$ cat src/rtl/seg_scan_capture_pkg.sv
// Shared definitions for the scanned 7-segment display receiver:
// glyph table, FSM encoding, default settle time and digit-to-nibble mapping.
package seg_scan_capture_pkg;

    localparam int SETTLE_CYCLES_DEF = 4;

    typedef enum logic [1:0] {
        ST_IDLE   = 2'd0,
        ST_SETTLE = 2'd1,
        ST_HOLD   = 2'd2
    } state_t;

    // Active-high abcdefg patterns; entry k is the glyph that displays hex value k.
    localparam logic [15:0][6:0] GLYPH_TAB = {
        7'b1000111, 7'b1001111, 7'b0111101, 7'b1001110,
        7'b0011111, 7'b1110111, 7'b1111011, 7'b1111111,
        7'b1110000, 7'b1011111, 7'b1011011, 7'b0110011,
        7'b1111001, 7'b1101101, 7'b0110000, 7'b1111110
    };

    // Digit i (en_out[i]) lands in bits [4i+3:4i] of {NumberA, NumberB}.
    function automatic logic [4:0] nibble_lsb(input logic [2:0] digit);
        return {digit, 2'b00};
    endfunction

endpackage

$ cat src/rtl/seg_scan_capture_seg7_glyph_decode.sv
// Purely combinational: active-low segment pattern in, hex nibble plus a
// valid flag out; unrecognised patterns report glyph_vld = 0.
module seg7_glyph_decode
    import seg_scan_capture_pkg::*;
(
    input  logic [6:0] seg_n,
    output logic [3:0] nibble,
    output logic       glyph_vld
);

    logic [6:0] seg;

    always_comb begin
        seg       = ~seg_n;
        nibble    = 4'd0;
        glyph_vld = 1'b0;
        for (int k = 0; k < 16; k++) begin
            if (seg == GLYPH_TAB[k]) begin
                nibble    = 4'(k);
                glyph_vld = 1'b1;
            end
        end
    end

endmodule

$ cat src/rtl/seg_scan_capture.sv
// Receiver for an 8-digit multiplexed 7-segment bus: each digit must hold
// SETTLE_CYCLES identical samples before capture; a full frame updates NumberA/B.
module seg_scan_capture
    import seg_scan_capture_pkg::*;
#(
    parameter int SETTLE_CYCLES = SETTLE_CYCLES_DEF
) (
    input  logic        Clk,
    input  logic        Reset,
    input  logic [6:0]  out7,
    input  logic [7:0]  en_out,
    output logic [15:0] NumberA,
    output logic [15:0] NumberB,
    output logic        Valid,
    output logic        Error,
    output logic [7:0]  DigitMask
);

    localparam logic [7:0] CNT_MAX = 8'(SETTLE_CYCLES);

    state_t      state_q, state_d;
    logic [14:0] sample_q, sample_d;
    logic [14:0] prev_q, prev_d;
    logic [7:0]  cnt_q, cnt_d;
    logic [31:0] shadow_q, shadow_d;
    logic [15:0] num_a_q, num_a_d;
    logic [15:0] num_b_q, num_b_d;
    logic        valid_q, valid_d;
    logic        error_q, error_d;
    logic [7:0]  mask_q, mask_d;

    logic [3:0]  glyph_nib;
    logic        glyph_vld;
    logic        one_hot;
    logic        changed;
    logic [2:0]  dig_idx;
    logic        settling;
    logic [7:0]  cnt_try;
    logic [7:0]  mask_new;

    seg7_glyph_decode u_decode (
        .seg_n     (sample_q[6:0]),
        .nibble    (glyph_nib),
        .glyph_vld (glyph_vld)
    );

    always_comb begin
        one_hot = $onehot(~sample_q[14:7]);
        changed = (sample_q != prev_q);
        dig_idx = 3'd0;
        for (int i = 0; i < 8; i++) begin
            if (!sample_q[7+i]) begin
                dig_idx = 3'(i);
            end
        end
    end

    always_comb begin
        sample_d = {en_out, out7};
        prev_d   = sample_q;
        state_d  = state_q;
        cnt_d    = cnt_q;
        shadow_d = shadow_q;
        num_a_d  = num_a_q;
        num_b_d  = num_b_q;
        valid_d  = 1'b0;
        error_d  = error_q;
        mask_d   = mask_q;
        settling = 1'b0;
        cnt_try  = 8'd1;
        mask_new = mask_q | (8'd1 << dig_idx);

        unique case (state_q)
            ST_IDLE: begin
                settling = one_hot;
            end
            ST_SETTLE: begin
                if (!changed) begin
                    settling = 1'b1;
                    cnt_try  = (cnt_q >= CNT_MAX) ? CNT_MAX : cnt_q + 8'd1;
                end else if (one_hot) begin
                    settling = 1'b1;
                end else begin
                    state_d = ST_IDLE;
                    cnt_d   = 8'd0;
                end
            end
            ST_HOLD: begin
                if (changed) begin
                    if (one_hot) begin
                        settling = 1'b1;
                    end else begin
                        state_d = ST_IDLE;
                        cnt_d   = 8'd0;
                    end
                end
            end
            default: begin
                state_d = ST_IDLE;
                cnt_d   = 8'd0;
            end
        endcase

        // Entering from IDLE or HOLD also counts as the first stable cycle,
        // so a one-cycle settle time accepts immediately.
        if (settling) begin
            cnt_d   = cnt_try;
            state_d = ST_SETTLE;
            if (cnt_try == CNT_MAX) begin
                state_d = ST_HOLD;
                if (glyph_vld) begin
                    shadow_d[nibble_lsb(dig_idx) +: 4] = glyph_nib;
                    if (mask_new == 8'hFF) begin
                        num_a_d = shadow_d[31:16];
                        num_b_d = shadow_d[15:0];
                        valid_d = 1'b1;
                        mask_d  = 8'h00;
                        error_d = 1'b0;
                    end else begin
                        mask_d = mask_new;
                    end
                end else begin
                    error_d = 1'b1;
                end
            end
        end
    end

    always_ff @(posedge Clk) begin
        if (Reset) begin
            state_q  <= ST_IDLE;
            sample_q <= '1;
            prev_q   <= '1;
            cnt_q    <= 8'd0;
            shadow_q <= 32'd0;
            num_a_q  <= 16'd0;
            num_b_q  <= 16'd0;
            valid_q  <= 1'b0;
            error_q  <= 1'b0;
            mask_q   <= 8'd0;
        end else begin
            state_q  <= state_d;
            sample_q <= sample_d;
            prev_q   <= prev_d;
            cnt_q    <= cnt_d;
            shadow_q <= shadow_d;
            num_a_q  <= num_a_d;
            num_b_q  <= num_b_d;
            valid_q  <= valid_d;
            error_q  <= error_d;
            mask_q   <= mask_d;
        end
    end

    assign NumberA   = num_a_q;
    assign NumberB   = num_b_q;
    assign Valid     = valid_q;
    assign Error     = error_q;
    assign DigitMask = mask_q;

endmodule

$ cat config.mk
export PLATFORM = asap7
export DESIGN_NAME = seg_scan_capture
export DESIGN_NICKNAME = d
export VERILOG_FILES = /design/src/rtl/seg_scan_capture_pkg.sv /design/src/rtl/seg_scan_capture_seg7_glyph_decode.sv /design/src/rtl/seg_scan_capture.sv
export SDC_FILE = /design/constraint.sdc
export NUM_CORES = 1
export LEC_CHECK = 0
export BUFFER_PORTS_ARGS = -buffer_cell BUFx3_ASAP7_75t_R
export CORE_MARGIN = 1.5
export CORE_UTILIZATION = 35
export CORNER = TC
export DETAILED_ROUTE_END_ITERATION = 10
export GPL_TIMING_DRIVEN = 0
export PLACE_DENSITY = 0.6
export RECOVER_POWER = 50
export SKIP_LAST_GASP = 1
export SYNTH_ARGS = -nofsm -noshare
export SYNTH_HDL_FRONTEND = slang
export SYNTH_HIERARCHICAL = 1
export SYNTH_MINIMUM_KEEP_SIZE = 0
export SYNTH_SLANG_ARGS = --single-unit
$ cat constraint.sdc
# times in ps, capacitances in fF
create_clock -name Clk -period 1160 [get_ports Clk]
set_input_delay 58 -clock Clk [delete_from_list [all_inputs] [get_ports Clk]]
set_output_delay 58 -clock Clk [all_outputs]
set_load 5 [all_outputs]
**Yosys cells after proc, flatten, opt, wreduce, memory -nomap -nowiden**

Index checks and enable logic that the tools add are counted.

- $add $sub $neg: 9
- Order comparisons: 1
- Equality and inequality tests: 26
- Shift-type cells: 3
- Mux-type cells: 59
- Bitwise logic cells: 6
- Reductions and logical operators: 7

Operators with widths:

| operator | number |
|---|---|
| 7-bit equality test (second input constant) | 12 |
| 8-bit two-way mux | 7 |
| 32-bit bitwise mux | 1 |
| 4-bit two-way mux | 8 |
| 4-bit by 7-bit variable shift with 32-bit output (first input constant) | 1 |
| 4-bit by 7-bit variable part select with 32-bit output | 1 |
| 3-bit two-way mux | 10 |
| 1-bit two-way mux | 24 |
| 7-bit by 6-bit equality test with 1-bit output (second input constant) | 3 |
| 8-bit case mux with 2 select lines | 1 |
| 15-bit inequality test | 1 |
| 2-bit two-way mux | 6 |
| 3-bit AND reduction | 3 |
| 1-bit by 1-bit adder with 2-bit output | 4 |
| 8-bit by 1-bit adder with 8-bit output (second input constant) | 1 |
| 8-bit by 3-bit equality test with 1-bit output (second input constant) | 1 |
| 8-bit equality test (second input constant) | 1 |
| 8-bit by 3-bit greater-or-equal comparator with 1-bit output (second input constant) | 1 |
| 8-bit inverter | 1 |
| 8-bit OR | 1 |
| 1-bit by 3-bit left shift with 8-bit output (first input constant) | 1 |
| 7-bit by 5-bit equality test with 1-bit output (second input constant) | 1 |
| 5-bit negation with 7-bit output | 1 |
| 7-bit inverter | 1 |
| 16 further kinds | 19 |

- Register bits: 114
- Output and inout port bits: 42
- Logic and storage cells: 121

**Longest topological paths before layout**

- Word-level depth: 20
- Depth in mapped cells: 13
- Mapped depth without buffers: 9

**By module**

The synthesis kept the hierarchy.

Modules (own cells, without submodules):

| module | times used | cells an instance | area each (sq um) |
|---|---|---|---|
| seg_scan_capture | 1 | 542 | 74.577 |
| seg7_glyph_decode | 1 | 58 | 5.876 |

**Worst setup path before layout**

OpenSTA, ideal clock, no wires.

- Path kind: reg-to-reg
- From: register sample_q[0] (netlist: prev_d[0])
- To: register mask_q[6] (netlist: DigitMask[6])
- Library setup time: 21.1 ps
- Data arrival time: 372.3 ps
- Required time: 1138.9 ps
- Path slack: 766.6 ps
- Cell stages (with the launch flop): 13
- Buffers on the path: 3
- Cell sequence: DFFHQNx1 > INVx1 > XNOR2x1 > AND4x1 > OA31x2 > OR4x1 > INVx1 > OR4x1 > BUFx2 > BUFx3 > BUFx2 > OA21x2 > NOR2x1

- Cells in the longest elaborated chain, start to end: 19

RTL lines:

| element | RTL line | source |
|---|---|---|
| from (decl) | seg_scan_capture.sv:22 | `logic [14:0] sample_q, sample_d;` |
| from (signal assigned) | seg_scan_capture.sv:143 | `sample_q <= sample_d;` |
| 7-bit inverter (*) | seg_scan_capture_seg7_glyph_decode.sv:14 | `seg = ~seg_n;` |
| 7-bit equality test | seg_scan_capture_seg7_glyph_decode.sv:18 | `if (seg == GLYPH_TAB[k]) begin` |
| 1-bit two-way mux (15 in a row) | seg_scan_capture_seg7_glyph_decode.sv:18 |  |
| 1-bit two-way mux (*) | seg_scan_capture_seg7_glyph_decode.sv:18 |  |
| via glyph_vld | seg_scan_capture.sv:33 | `logic glyph_vld;` |
| 3-bit AND reduction (no source line) (*) | n/a |  |
| to (signal assigned) | seg_scan_capture.sv:151 | `mask_q <= mask_d;` |
| to (decl) | seg_scan_capture.sv:30 | `logic [7:0] mask_q, mask_d;` |

The timed path passes the listed nets; every way through them passes the cells marked *.
A chain may end at the register's enable or synchronous reset.

**Worst setup path in the final report**

- From: register sample_q[0] (netlist: prev_d[0])
- To: register mask_q[1] (netlist: DigitMask[1])

The elaborated chain is that of the path after synthesis.

==> metrics.cfg <==
[outcome]
status = completed

[place]
dp.cells = 767
place_hpwl_mm = 1.23
post-place-ws_ps = 729
gp_congestion = 0.562
io_buffers = 57

[yosys]
async_flop_share_pct = 0
synth_fp_nets = 618
synth_xor_area_share_pct = 3.81
synth_comb_area_leader = compound AO/OA/AOI/OAI gates
ys_seq_elements = 108
ys.flop_type = DFFHQNx1
synth_compound_area_share_pct = 26.0
yosys_warnings = 33
synthDistinctLibCells = 35
synth-simple-area-share_pct = 21.2
syn_inst = 600
synth_area_sq_um = 80.5
yosysSeqAreaShare_pct = 39.1
synth_fa_ha_area_share_pct = 0.417
syn_avg_cell_area_sq_um = 0.134

[pwr]
p_seq_share_pct = 56.2
p_switching_uw = 56.7
p_comb_share_pct = 12.6
power_density_nw_per_um2 = 2230
clock_power_share_pct = 31.2
p_leak_nw = 83.8
max-vdd-ir-drop_mv = 0.642
fin_total_pwr_uw = 202
swShare_pct = 28.0
internal_power_uw = 146

[sta]
min_period_ps = 434
fin_crit_sh_pct = 37.4
tightest_slew_ps = 99.3
setup_violations = 0
fmax_mhz = 2310
fin_ws_ps = 726
rsz0062_at_grt = false
finalMaxSlewViolations = 0
skew_ps = 4.76
fin_tns_setup_ps = 0
hold_violations = 0
slew_headroom_pct = 69.0

[critical_path]
end_kind = flop
setup.worst_path.start = prev_d[0]
worstPathArrival_ps = 489
ff2ff_setup_slack_ps = 726
path_class = flop to flop
r2r-start = prev_d[0]
crit_fanout = 10
required_ps = 1215
cp-start-kind = flop

[job]
drv_cap = 0

[layout]
drive_gt1_share_pct = 39.6
nets = 694
area_growth_pct = 12.8
post_layout_nonfiller_instances = 791
final_cell_mix = DFFHQNx1 (108), BUFx2 (82), INVx1 (73)
diodes = 0
mostFrequentLayoutCell = DFFHQNx1
fill_cells = 1073

[cts]
cts_root_buffer = BUFx4
cts.hold.buffers_added = 0
cts_setup_buffers = 0
cts_buffers = 9
ctsResizeCount = 0
clk_pin_slew_ps = 33
clock_latency_ps = 70
clock_path_buffers = 2
cts_sinks = 108
cts_tree = built
h-tree-depth = 3

[detailed_routing]
vias_per_cell = 6.67
postRouteAntennaNets = 0
vias = 5275
wl_per_cell_um = 2.02
m4_length_um = 100
m3_length_um = 793
drt_iter0_markers = 83
m2_length_um = 674
drc_errors = 0
drt-pass1-iter-count = 4
routed_wl_mm = 1.60

[global_routing]
grt_pass1_wl_mm = 2.54
grtUsageTotal_pct = 6.00
grt_max_degree = 20
grt_pass1_vias = 5093
overflow = 0

[floorplanning]
num_rows = 55
fp.coreArea_sq_um = 225
die_w_um = 18.2
chipHeight_um = 18.2
die_area_sq_um = 330
start_util_pct = 35.8
ios = 59

[min_path]
hold_class = primary input to flop
hold_path.startpoint = en_out[6]

-- power by group through the flow --
stage | registers (mW) | logic (mW) | clock network (mW)
floorplan | 0.118 | 0.0215 | 0
global route | 0.114 | 0.0268 | 0.0676
detailed placement | 0.119 | 0.0251 | 0
finish | 0.114 | 0.0255 | 0.0632
global placement | 0.119 | 0.0247 | 0
CTS | 0.114 | 0.0251 | 0.0643
-- flip-flops by register name, indices dropped and copies added (netlist names) --
signal,flops
shadow_q,32
NumberA,16
NumberB,16
prev_d,15
prev_q,15
DigitMask,8
cnt_q,3
Error,1
Valid,1
state_q,1
-- synth_stat cells, types with 2 or more instances --
cell type	count	share of area (%)
INVx1	73	4.0
NOR2x2	2	0.36
AND2x2	44	4.8
OAI21x1	2	0.29
BUFx2	29	2.6
AOI211x1	57	12
OR2x2	20	2.2
DFFHQNx1	108	39
AO221x1	5	0.91
OR3x1	18	2.0
XOR2x2	15	3.0
BUFx6f	7	1.3
AO21x1	36	3.9
AND3x1	18	2.0
OR5x1	2	0.29
OA211x2	13	1.9
AOI21x1	4	0.58
OR4x1	14	1.8
XNOR2x2	3	0.60
OA22x2	2	0.36
NOR2x1	39	4.2
AND4x1	10	1.3
NAND2x1	21	2.3
OA21x2	39	4.9
BUFx3	9	0.98
-- per-layer routing --
layer	up-vias	global-route usage [%]	share of wire, %
M1	2170	-	-
M2	2836	13.6	42
M3	230	12.4	50
M4	39	2.02	6.2
M5	0	1.04	2.0
M6	0	0	0
M7	-	0	0
-- worst max-delay path, stage by stage (launching register included) --
cell and delay (ps):
DFFHQNx1 69, INVx1 36, NOR2x2 23, AND5x1 48
AO221x1 30, OR4x1 23, INVx1 14, OR4x1 35
BUFx2 31, BUFx3 33, BUFx2 35, OA21x2 30
NOR2x1 10
-- worst paths after layout --
path,endpoint,depth (start not counted)
worst max-delay path,DigitMask[1],12
worst min register to register,prev_q[6],1
worst min-delay path,prev_d[13],2
worst max register to register,DigitMask[1],12
-- cell families after synthesis --
family / after synthesis
simple gates: 189
compound gates: 161
buf+inv: 121
flops: 108
xor+xnor: 19
fa+ha+maj: 2
-- layout make-up --
| class | instances | area, sq um | share of cell area, % |
|---|---|---|---|
| multi-input cells | 371 | 41.4 | 45.6 |
| plain buffers | 47 | 4.21 | 4.64 |
| clock buffers | 11 | 1.20 | 1.32 |
| inverters | 74 | 3.25 | 3.58 |
| flip-flops and latches | 108 | 31.5 | 34.7 |
| clock inverters | 5 | 1.04 | 1.14 |
| repair buffers | 65 | 4.96 | 5.46 |
| well taps | 110 | 3.21 | 3.53 |
-- stage by stage --
stage / hold WS, ps / util, % / cell area, sq um
3_3_place_gp: 57.1 / 39.5 / 88.6
6_report: 5.81 / 40.4 / 90.8
5_1_grt: 0.225 / 40.4 / 90.8
2_1_floorplan: 54.6 / - / 80.5
3_5_place_dp: 56.4 / 39.5 / 88.6
4_1_cts: 1.85 / 40.5 / 90.9
No activity file was read; power rests on OpenSTA's default activity.
